==> src/rtl/alu_arbiter.sv <==
// Two-requester round-robin front end for a shared 8-bit ALU.
// Define ALU_ARB_PERF_EN to add saturating per-requester grant counters.
module alu8 #(
  parameter int W = 8
) (
  input  logic [2:0]   op,
  input  logic [W-1:0] a,
  input  logic [W-1:0] b,
  output logic [W-1:0] y,
  output logic         c,
  output logic         v
);

  logic [W:0] s;

  always_comb begin
    s = '0;
    y = '0;
    c = 1'b0;
    v = 1'b0;
    unique case (op)
      3'b000: begin
        s = {1'b0, a} + {1'b0, b};
        y = s[W-1:0];
        c = s[W];
        v = (a[W-1] == b[W-1]) && (y[W-1] != a[W-1]);
      end
      3'b001: begin
        // bit W of the difference is the borrow; carry out is its inverse
        s = {1'b0, a} - {1'b0, b};
        y = s[W-1:0];
        c = ~s[W];
        v = (a[W-1] != b[W-1]) && (y[W-1] != a[W-1]);
      end
      3'b010: begin
        s = {1'b0, a} + {{W{1'b0}}, 1'b1};
        y = s[W-1:0];
        c = s[W];
        v = ~a[W-1] & y[W-1];
      end
      3'b011: y = a;
      3'b100: y = a & b;
      3'b101: y = a | b;
      3'b110: y = a ^ b;
      3'b111: y = ~a;
    endcase
  end

endmodule

module alu_arbiter #(
  parameter int DATA_W  = 8,
  parameter bit RR_INIT = 1'b0,
  parameter int CNT_W   = 16
) (
  input  logic              clk,
  input  logic              rst_n,
  input  logic              req0_valid,
  output logic              req0_ready,
  input  logic [2:0]        req0_op,
  input  logic [DATA_W-1:0] req0_a,
  input  logic [DATA_W-1:0] req0_b,
  input  logic              req1_valid,
  output logic              req1_ready,
  input  logic [2:0]        req1_op,
  input  logic [DATA_W-1:0] req1_a,
  input  logic [DATA_W-1:0] req1_b,
  output logic              rsp_valid,
  input  logic              rsp_ready,
  output logic              rsp_id,
  output logic [DATA_W-1:0] rsp_data,
  output logic              rsp_cout,
  output logic              rsp_ovf,
  output logic              rsp_neg,
  output logic              rsp_zero
`ifdef ALU_ARB_PERF_EN
  ,
  output logic [CNT_W-1:0]  gnt_cnt0,
  output logic [CNT_W-1:0]  gnt_cnt1
`endif
);

  if (DATA_W != 8) begin : g_width_chk
    $error("alu_arbiter: DATA_W must be 8");
  end
  if (CNT_W < 1) begin : g_cnt_chk
    $error("alu_arbiter: CNT_W must be >= 1");
  end

  typedef enum logic [1:0] {
    IDLE,
    EXEC,
    RESP
  } state_t;

  typedef struct packed {
    logic              id;
    logic [2:0]        op;
    logic [DATA_W-1:0] a;
    logic [DATA_W-1:0] b;
  } op_t;

  state_t            state;
  logic              prio;
  op_t               cur;
  logic              gnt0;
  logic              gnt1;
  logic [DATA_W-1:0] y;
  logic              c;
  logic              v;

  assign gnt0 = req0_valid && (!req1_valid || !prio);
  assign gnt1 = req1_valid && (!req0_valid || prio);

  assign req0_ready = (state == IDLE) && gnt0;
  assign req1_ready = (state == IDLE) && gnt1;

  alu8 #(
    .W (DATA_W)
  ) u_alu (
    .op (cur.op),
    .a  (cur.a),
    .b  (cur.b),
    .y  (y),
    .c  (c),
    .v  (v)
  );

  always_ff @(posedge clk or negedge rst_n) begin
    if (!rst_n) begin
      state     <= IDLE;
      prio      <= RR_INIT;
      cur       <= '0;
      rsp_valid <= 1'b0;
      rsp_id    <= 1'b0;
      rsp_data  <= '0;
      rsp_cout  <= 1'b0;
      rsp_ovf   <= 1'b0;
      rsp_neg   <= 1'b0;
      rsp_zero  <= 1'b0;
    end else begin
      unique case (state)
        IDLE: begin
          if (gnt0 || gnt1) begin
            cur   <= gnt1 ? {1'b1, req1_op, req1_a, req1_b}
                          : {1'b0, req0_op, req0_a, req0_b};
            prio  <= gnt0;
            state <= EXEC;
          end
        end
        EXEC: begin
          rsp_data  <= y;
          rsp_cout  <= c;
          rsp_ovf   <= v;
          rsp_neg   <= y[DATA_W-1];
          rsp_zero  <= (y == '0);
          rsp_id    <= cur.id;
          rsp_valid <= 1'b1;
          state     <= RESP;
        end
        RESP: begin
          if (rsp_ready) begin
            rsp_valid <= 1'b0;
            state     <= IDLE;
          end
        end
        default: state <= IDLE;
      endcase
    end
  end

`ifdef ALU_ARB_PERF_EN
  always_ff @(posedge clk or negedge rst_n) begin
    if (!rst_n) begin
      gnt_cnt0 <= '0;
      gnt_cnt1 <= '0;
    end else begin
      if (req0_ready && gnt_cnt0 != '1)
        gnt_cnt0 <= gnt_cnt0 + 1'b1;
      if (req1_ready && gnt_cnt1 != '1)
        gnt_cnt1 <= gnt_cnt1 + 1'b1;
    end
  end
`endif

endmodule

==> config.mk <==
export PLATFORM = asap7
export DESIGN_NAME = alu_arbiter
export DESIGN_NICKNAME = d
export VERILOG_FILES = /design/src/rtl/alu_arbiter.sv
export SDC_FILE = /design/constraint.sdc
export NUM_CORES = 1
export LEC_CHECK = 0
export BUFFER_PORTS_ARGS = -buffer_cell BUFx4_ASAP7_75t_R
export CORE_MARGIN = 1
export CORE_UTILIZATION = 40
export CORNER = BC
export CTS_BUF_LIST = BUFx2_ASAP7_75t_R BUFx4_ASAP7_75t_R BUFx8_ASAP7_75t_R
export CTS_CLUSTER_DIAMETER = 20
export DETAILED_ROUTE_END_ITERATION = 8
export HOLD_SLACK_MARGIN = 10.0
export PLACE_DENSITY = 0.69
export RECOVER_POWER = 50
export REMOVE_ABC_BUFFERS = 1
export SLEW_MARGIN = 25
export SYNTH_ARGS = -nofsm -noshare
export SYNTH_HDL_FRONTEND = slang
export SYNTH_SLANG_ARGS = --single-unit
==> constraint.sdc <==
# times in ps, capacitances in fF
create_clock -name clk -period 695 [get_ports clk]
set_input_delay 34.75 -clock clk [delete_from_list [all_inputs] [get_ports clk]]
set_output_delay 34.75 -clock clk [all_outputs]
set_load 1 [all_outputs]
; After elaboration in Yosys (flattened, before gate mapping)
; Index checks and enable logic that the tools add are counted.
[totals]
regBits = 37
in_bits = 43
elab_cells = 66
[classes]
add_sub_neg = 3
eq_ne = 15
mux = 9
n_bitwise = 7
n_reduce_logical = 19
[op_table]
columns = operator, count
row1 = $pmux W8 S8, 1
row2 = $mux W20, 1
row3 = $eq A3 B3 Y1 const B, 4
row4 = $add A8 B1 Y9 const B, 1
row5 = $add A8 B8 Y9, 1
row6 = $sub A8 B8 Y9, 1
row7 = $and A8 B8 Y8, 1
row8 = $logic_not A8 Y1, 1
row9 = $not A8 Y8, 1
row10 = $or A8 B8 Y8, 1
row11 = $xor A8 B8 Y8, 1
row12 = $eq A3 B2 Y1 const B, 2
row13 = $logic_and A1 B1 Y1, 6
row14 = $pmux W1 S3, 2
row15 = $pmux W2 S3, 1
row16 = $reduce_and A2 Y1, 3
row17 = $mux W2, 2
row18 = $eq A3 B1 Y1 const B, 1
row19 = $logic_not A1 Y1, 3
row20 = $logic_not A3 Y1, 1
row21 = $logic_or A1 B1 Y1, 3
row22 = $ne A1 B1 Y1, 3
row23 = $eq A2 B1 Y1 const B, 1
row24 = $eq A2 B2 Y1 const B, 1
row25 = other kinds (9), 10

; Depth between registers and ports, before layout
; Gate-level depths: netlist of run 1.
[logic_depth]
word_depth = 6
mapped_depth = 12
ltp_nobuf = 11

; By module
; A second synthesis of run 1 with hierarchy kept.
[hier_totals]
cells_unflattened = 427
hier_area_um2 = 53.917
[by_module_without_submodules]
columns = mod, n_inst, cells_per_inst, area_per_inst_um2, seq_area_each_um2
row1 = alu_arbiter, 1, 207, 29.466, 13.647
row2 = alu8, 1, 220, 24.451, 0.000

; Worst setup path before layout of run 1
; Ideal clock, no wire load.
[synth_timing]
kind = flip-flop to flip-flop
from = register cur[9] in the netlist's numbering
to = register rsp_zero
setup_ps = 14.9
arrival_ps = 310.9
required_time_ps = 680.1
path_slack_ps = 369.2
stages_incl_launch_ff = 13
path_buffers = 1
period_less_slack_ps = 325.8
path_cell_list = DFFASRHQNx1 -> BUFx2 -> AOI211x1 -> AOI211x1 -> INVx1 -> FAx1 -> XOR2x2 -> AND3x1 -> OR3x1 -> AO32x1 -> AOI211x1 -> AND5x1 -> AO32x2
[synth_via]
elab_chain_cells = 3
elab_cells_between_ends = 9
classes_between = add/sub: 3 / mux: 1 / bitwise: 4 / reduce/logical: 1
[synth_lines]
columns = element, line
row1 = "start, declared", 105  ; op_t cur;
row2 = "start signal, assigned", 145  ; cur <= gnt1 ? {1'b1, req1_op, req1_a, req1_b}
row3 = $add A8 B1 Y9 (tied with other cells), 36  ; s = {1'b0, a} + {{W{1'b0}}, 1'b1};
row4 = $pmux W8 S8 *, 21  ; unique case (op)
row5 = $logic_not A8 Y1 *, 156  ; rsp_zero <= (y == '0);
row6 = "end signal, assigned", 156
row7 = "end, declared", 75  ; output logic rsp_zero
; Mark *: on every way between the ends. The rest lies on a longest branch, timed or not.
; A chain may end at the register's enable or synchronous reset.

; Worst setup path after layout of run 1
; Ends and elaborated chain as after synthesis.

==> qor.csv, run 1 <==
metric,value,unit
synth_area,49.97,um2
fillCellCount,672,
hold_class,in2reg,
ys_seq_elements,36,
vias,3663,
wl,936,um
final_max_slew_viol_count,0,
p_comb_share,68.5,%
tns,0,ps
gp_congestion,0.5794,
ir_drop,5.888,mV
io_pins,59,
cts_tree,built,
portBuffers,58,
final_util,47.27,%
layout-drive-gt1-share,40.98,%
cts_buffer_depth,2,
htreeDepth,2,
hold_viol_final,0,
core,123.1,um2
cts_buffers,5,
final_common_cell,INVx1,
wl_m4,84,um
areaGrowthSynthToFinish,16.49,%
yosysWarnings,1,
rows,41,
cts_root_buf,BUFx4,
required,725,ps
drt_first_pass_iters,2,
regMostFlops,cur,
drc,0,
clkSinkCount,36,
rsz0062_at_grt,false,
dpl.hpwl,721.7,um
wl_per_cell,1.693,um
die_x,13.18,um
grt_max_degree,40,
gr-total-overflow,0,
pwr-share-seq,26.4,%
place_inst,543,
path_cells,"AOI211x1, AOI211x1, INVx1, FAx1, XOR2x2, AND3x1, OR3x1, AO32x1, AOI211x1, AND5x1, AO32x2",
clkPwrFrac,5.1,%
fp.dieArea,173.6,um2
m3WireLength,438,um
synth_cell_types,44,
finalClockSkew,2.201,ps
path_clk_slew,17,ps
largest_reg_flops,20,
cp_slowest_stage_delay,90,ps
cts-resized-gates,0,
grt_use_total,6.688,%
nets,516,
drt_first_iter_violations,80,
die_h,13.18,um
cpMostUsedCell,AOI211x1,
grt_pass1_vias,3385,
syn_avg_cell_area,0.1249,um2
slew_headroom,46.35,%
final_cell_count_no_fill,553,
crit_start,cur[9],
dp_slack,351.7,ps
status,finished clean,
internal_power,0.5264,mW
n_antenna_cell,0,
clk_latency,42,ps
p_switching,0.4078,mW
ys_seq_area_share,27.31,%
grt_pass1_wl,1559,um
reg_top3,"cur: 20 flops, rsp_data: 8 flops, state: 2 flops",
critPathLaunchType,register,
async_flop_share,100.0,%
ant_nets,0,
criticalPathCategory,reg2reg,
p_per_area,16050,mW/mm2
wl_m2,382,um
syn_inst,400,
ff_latch_area,13.65,um2
max-cap-violations,0,
multiInputGateArea,30.88,um2
power.leakage,32.62,nW
avgViaCountPerCell,6.624,
layout_common_cells,"INVx1, BUFx4, NAND2x1",
worstMarginPinSlew,171.7,ps
arrival,376,ps
yosys_most_used_dff,DFFASRHQNx1,
switching_share,43.65,%
cpMaxStageDelayCell,DFFASRHQNx1,
max_freq,2.892,GHz
final-setup-viol-count,0,
path_max_fanout,16,
start_util,40.58,%
postLayoutSetupSlackWorst,349.2,ps
min_period,345.8,ps
hold_start,req1_b[3],
fin_crit_sh,49.75,%
reg2reg_from,cur[9],
end_kind,register,
==> layer usage <==
layer | share of wire (%) | up-vias | track usage [%]
M7 | 0 | - | 0
M6 | 0 | 0 | 0
M5 | 3.3 | 0 | 1.968
M4 | 9.0 | 30 | 2.260
M3 | 47 | 178 | 12.66
M2 | 41 | 1995 | 15.98
M1 | - | 1460 | -
==> layout make-up <==
class                      count  area share (%)
multi-input combinational    265           53.06
sequential                    36           23.45
timing repair buffer          61           10.52
inverter                      65           4.910
tap                           82           4.108
tie                           36           2.705
clock buffer                   5          0.8768
clock inverter                 3          0.3758
==> power by group through the flow <==
stage                     Clock (mW)  Sequential [mW]  Combinational (mW)
final                         0.0481            0.246               0.640
after global routing          0.0524            0.252               0.668
after CTS                     0.0495            0.247               0.641
after detailed placement           0            0.249               0.640
after global placement             0            0.247               0.634
after floorplan                    0            0.234               0.556
==> cell usage after synthesis, drive strengths merged (3+ instances only) <==
cell       instances  area [um2]
BUF               33       2.537
AO21              11      0.9769
FA                 3      0.6124
AND4               3      0.3062
OA31               4      0.8748
OR3               19       1.662
AOI21             25       2.916
OR4                7      0.7144
OAI21              5      0.5832
INV               65       2.858
OA21              20       2.041
AND2              15       1.312
XNOR2             14       2.245
AND3               9      0.7873
XOR2               9       1.443
OR2                7      0.6124
NOR2               5      0.4374
OA22               4      0.5832
MAJ               13       1.706
NAND2             37       3.237
OA211             27       3.149
OA222              3      0.5249
DFFASRHQN         36       13.65
AOI22              5      0.7290
AOI211             4      0.6998
==> worst max-delay path, delay by kind of cell, from the launching register on <==
family	cells	cell delay, ps
buf+inv	1	13
xor+xnor	1	28
fa+ha+maj	1	33
simple gates	3	62
flops	1	90
compound gates	5	104
==> cells by family (layout without fill, tap and decap cells) <==
family                     Yosys count  count (layout)  synth area share (%)
xor gates and xnor gates            23              23                 7.383
buffers and inverters               98             134                 10.80
other                                1              36               0.08754
adders and majority gates           16              16                 4.640
and+or+nand+nor                    107             107                 19.84
AOI/OAI and AO/OA                  119             119                 29.94
DFF                                 36              36                 27.31
==> timing repair <==
| action | CTS | global route |
|---|---|---|
| setup buffers | 0 | 0 |
| hold buffers | 2 | 0 |
| hold endpoints to repair | 37 | 0 |
==> worst paths after layout <==
kind | slack (ps) | endpoint | cells past startpoint
worst max-delay path | 349 | rsp_zero | 11
worst min-delay path | 22 | cur[3] | 4
worst max register to register | 349 | rsp_zero | 11
worst min register to register | 38 | rsp_cout | 1
max in group asynchronous | 648 | cur[2] | 2
min in group asynchronous | 23 | rsp_valid | 2
==> through the flow <==
| stage | hold WS, ps | area [um2] | power, mW |
|---|---|---|---|
| 3_3_place_gp | 38.08 | 57.36 | 0.8811 |
| 3_5_place_dp | 38.85 | 57.36 | 0.8887 |
| 4_1_cts | 13.87 | 58.23 | 0.9372 |
| 2_1_floorplan | 17.85 | 48.96 | 0.7901 |
| 6_report | 22.28 | 58.20 | 0.9342 |
| 5_1_grt | 20.50 | 58.20 | 0.9724 |
Power figures use the tool's default switching activity.
==> run 2: changes to the inputs <==
Settings changed: PLACE_DENSITY 0.69 to 0.71.
Clock period 695 ps to 290 ps, I/O delays scaled along.
==> qor.csv, run 2 (synthesis gave the netlist of run 1 again) <==
metric,value,unit
status,finished clean,
cpMostUsedCell,AOI211x1,
grt_use_total,7.158,%
hold_start,rsp_ready,
gp_congestion,0.5906,
fp.dieArea,173.6,um2
core,123.1,um2
nets,580,
power.leakage,36.26,nW
critPathLaunchType,register,
fin_crit_sh,99.62,%
n_antenna_cell,0,
largest_reg_flops,20,
rsz0062_at_grt,true,
dp_slack,2.869,ps
worstMarginPinSlew,118.1,ps
htreeDepth,2,
criticalPathCategory,reg2reg,
cp_slowest_stage_delay,56,ps
io_pins,59,
clk_latency,42,ps
drt_first_iter_violations,93,
wl_m4,74,um
fillCellCount,688,
ant_nets,0,
required,318,ps
slew_headroom,63.09,%
arrival,317,ps
max-cap-violations,0,
finalClockSkew,3.247,ps
path_cells,"AOI211x1, AOI211x1, INVx1, FAx1, XOR2x2, AND3x1, OR3x1, AO32x1, AOI211x1, AND5x1, AO32x2",
final_max_slew_viol_count,0,
hold_class,in2reg,
ir_drop,15.52,mV
layout_common_cells,"INVx1, BUFx4, BUFx2",
tns,0,ps
grt_pass1_vias,3694,
regMostFlops,cur,
vias,3919,
rows,41,
crit_start,cur[10],
grt_pass1_wl,1692,um
areaGrowthSynthToFinish,27.02,%
m3WireLength,478,um
reg2reg_from,cur[10],
min_period,288.9,ps
die_x,13.18,um
cts_buffers,5,
final_util,51.54,%
reg_top3,"cur: 20 flops, rsp_data: 8 flops, state: 2 flops",
cts-resized-gates,0,
p_per_area,37640,mW/mm2
avgViaCountPerCell,6.352,
wl_m2,394,um
final_common_cell,INVx1,
cts_tree,built,
path_clk_slew,17,ps
gr-total-overflow,0,
postLayoutSetupSlackWorst,1.090,ps
whs,13.97,ps
portBuffers,58,
hold_viol_final,0,
max_freq,3.461,GHz
end_kind,register,
total_power,2.389,mW
r2r_slack,1,ps
dpl.hpwl,764.8,um
cts_buffer_depth,2,
wl_per_cell,1.577,um
start_util,40.58,%
cpMaxStageDelayCell,DFFASRHQNx1,
clkSinkCount,36,
cts_root_buf,BUFx4,
grt_max_degree,40,
path_max_fanout,5,
layout-drive-gt1-share,48.04,%
drt_first_pass_iters,3,
final-setup-viol-count,0,
drc,0,
die_h,13.18,um
wl,973,um
-- run 2: worst paths after layout --
path,endpoint,depth (start not counted)
setup / recovery,rsp_zero,11
hold / removal,state[1],5
setup reg to reg,rsp_zero,11
hold reg to reg,rsp_data[0],1
max in group asynchronous,cur[14],3
min in group asynchronous,rsp_data[2],3
-- run 2: per-stage QoR --
step	cells	instance area, um2
final	617	63.47
after global routing	617	63.47
after CTS	617	63.47
after detailed placement	565	59.40
after global placement	565	59.40
after floorplan	402	48.96
-- run 2: repair_timing --
item,in CTS,in global routing
setup buffers,2,0
setup endpoints to repair,1,2
hold endpoints to repair,57,0
hold buffers,42,0
cloned,0,0
pin swaps,1,0
-- run 2: layer usage --
metal | GRT usage, % | part of all wire (%) | vias to the layer above
M2 | 17.17 | 40 | 2109
M3 | 14.33 | 49 | 186
M4 | 1.785 | 7.6 | 36
M5 | 1.640 | 2.6 | 0
M7 | 0 | 0 | -
M1 | - | - | 1588
M6 | 0 | 0 | 0
-- run 2: where the power goes --
part	internal, mW	switching, mW
Clock	0.0655	0.0609
Combinational	0.984	0.819
Sequential	0.336	0.124
-- run 2: worst max-delay path, delay by kind of cell (launching register included) --
kind / cells / cell delay (ps)
AO/OA/AOI/OAI: 5 / 97
XOR/XNOR: 1 / 25
adder cells (fa/ha/maj): 1 / 24
buffers and inverters: 1 / 12
flip-flops: 1 / 56
AND/OR/NAND/NOR: 3 / 60
-- run 2: final cells by class --
| type | instances | area [um2] | area share [%] |
|---|---|---|---|
| repair buffers | 125 | 11.28 | 17.78 |
| flip-flops and latches | 36 | 13.65 | 21.50 |
| multi-input cells | 265 | 30.88 | 48.66 |
| clock buffers | 8 | 0.8311 | 1.309 |
| well taps | 82 | 2.391 | 3.768 |
| inverters | 65 | 2.858 | 4.503 |
| tie cells | 36 | 1.575 | 2.481 |
==> run 3: changes to the inputs <==
--- a/config.mk
+++ b/config.mk
@@ -12,6 +12,5 @@
 export CTS_BUF_LIST = BUFx2_ASAP7_75t_R BUFx4_ASAP7_75t_R BUFx8_ASAP7_75t_R
-export CTS_CLUSTER_DIAMETER = 20
 export DETAILED_ROUTE_END_ITERATION = 8
 export HOLD_SLACK_MARGIN = 10.0
-export PLACE_DENSITY = 0.71
+export PLACE_DENSITY = 0.63
 export RECOVER_POWER = 50
==> constraint.sdc (replaced) <==
# times in ps, capacitances in fF
create_clock -name clk -period 290 [get_ports clk]
set_input_delay 43.5 -clock clk [delete_from_list [all_inputs] [get_ports clk]]
set_output_delay 43.5 -clock clk [all_outputs]
set_load 1 [all_outputs]
==> qor.csv, run 3 (synthesis gave the netlist of run 1 again) <==
metric,value,unit
postLayoutSetupSlackWorst,-0.9514,ps
tns,-0.9514,ps
areaGrowthSynthToFinish,20.86,%
pwr-share-seq,19.8,%
htreeDepth,2,
required,318,ps
regMostFlops,cur,
place_area,59.46,um2
end_kind,register,
rows,41,
io_pins,59,
internal_power,1.340,mW
die_x,13.18,um
core,123.1,um2
slew_headroom,62.49,%
gr-total-overflow,0,
violations,setup timing,
final-setup-viol-count,1,
cts_root_buf,BUFx4,
grt_pass1_wl,1643,um
grt_max_degree,37,
avgViaCountPerCell,6.608,
final_cell_count_no_fill,576,
status,"finished, violations left",
critPathLaunchType,register,
die_h,13.18,um
worstMarginPinSlew,120.0,ps
max_freq,3.437,GHz
stdcell_area,60.39,um2
rsz0062_at_grt,true,
fillCellCount,670,
wl_m4,73,um
clkSinkCount,36,
largest_reg_flops,20,
min_period,291.0,ps
ant_nets,0,
power.leakage,34.26,nW
wl_per_cell,1.727,um
reg2reg_from,cur[10],
nets,539,
final_util,49.04,%
final_common_cell,INVx1,
drc,0,
p_switching,1.001,mW
drt_first_pass_iters,4,
vias,3806,
arrival,319,ps
start_util,40.58,%
hold_start,rsp_ready,
p_per_area,38760,mW/mm2
reg_top3,"cur: 20 flops, rsp_data: 8 flops, state: 2 flops",
hold_viol_final,0,
switching_share,42.75,%
cts_buffers,5,
path_clk_slew,19,ps
portBuffers,58,
fp.dieArea,173.6,um2
layout-drive-gt1-share,43.72,%
crit_start,cur[10],
hold_class,in2reg,
fin_crit_sh,100.3,%
max-cap-violations,0,
layout_common_cells,"INVx1, BUFx4, NAND2x1",
cts-resized-gates,0,
criticalPathCategory,reg2reg,
cts_tree,built,
drt_first_iter_violations,76,
finalClockSkew,3.377,ps
dpl.hpwl,799.3,um
n_antenna_cell,0,
cts_buffer_depth,2,
grt_pass1_vias,3642,
clk_latency,43,ps
final_max_slew_viol_count,0,
ir_drop,13.71,mV
m3WireLength,494,um
path_max_fanout,4,
gp_congestion,0.5835,
wl,995,um
p_comb_share,75.5,%
wl_m2,392,um
place_inst,565,
clkPwrFrac,4.8,%
grt_use_total,7.050,%
run 3: cell count changes in the layout (fill, tap and decap cells not counted), sizes merged:
cell  delta
BUF     -43
INV      +2
run 3: power by group through the flow:
| stage | logic (mW) | clock network [mW] | registers, mW |
|---|---|---|---|
| floorplan | 1.33 | 0 | 0.560 |
| global placement | 1.75 | 0 | 0.468 |
| detailed placement | 1.76 | 0 | 0.472 |
| CTS | 1.77 | 0.114 | 0.464 |
| global route | 1.84 | 0.120 | 0.471 |
| finish | 1.77 | 0.112 | 0.462 |
run 3: cell type report:
cell class / instances / area (um2) / area share (%)
Clock buffer: 6 / 0.5832 / 0.9657
Clock inverter: 2 / 0.1312 / 0.2173
Inverter: 65 / 2.858 / 4.732
Multi-Input combinational cell: 265 / 30.88 / 51.13
Sequential cell: 36 / 13.65 / 22.60
Tap cell: 82 / 2.391 / 3.959
Tie cell: 36 / 1.575 / 2.607
Timing Repair Buffer: 84 / 8.325 / 13.79
run 3: path summary, 6_finish.rpt:
path                            end  slack, ps  cells past startpoint
min                        state[1]         19                      3
min in group asynchronous    rsp_id         28                      2
max                        rsp_zero         -1                     11
min reg2reg                rsp_cout         38                      1
max in group asynchronous   cur[10]        231                      2
max reg2reg                rsp_zero         -1                     11
run 3: repair_timing:
item	4_1_cts	5_1_grt
hold buffers	0	1
setup buffers	2	0
endpoints found under the hold margin	0	3
endpoints found under the setup margin	1	3
run 3: per-layer routing:
| layer | share of wire, % | track usage, % | vias to the layer above |
|---|---|---|---|
| M2 | 39 | 16.33 | 2081 |
| M6 | 0 | 0 | 0 |
| M3 | 50 | 14.28 | 181 |
| M1 | - | - | 1507 |
| M7 | 0 | 0 | - |
| M4 | 7.3 | 1.582 | 37 |
| M5 | 3.5 | 2.226 | 0 |
run 3: critical path, stage by stage (launching register included):
cell	delay, ps
DFFASRHQNx1	54
AOI211x1	22
AOI211x1	17
INVx1	12
FAx1	28
XOR2x2	26
AND3x1	12
OR3x1	20
AO32x1	23
AOI211x1	13
AND5x1	29
AO32x2	21
run 3: metrics by stage:
stage | hold WS (ps) | power [mW] | setup slack, ps
after floorplan | 26.60 | 1.894 | -36.88
after detailed placement | 38.64 | 2.229 | -3.938
after global placement | 37.89 | 2.213 | 1.305
after CTS | 11.60 | 2.348 | -0.2661
after global routing | 18.35 | 2.434 | -10.60
final | 18.79 | 2.341 | -0.9514
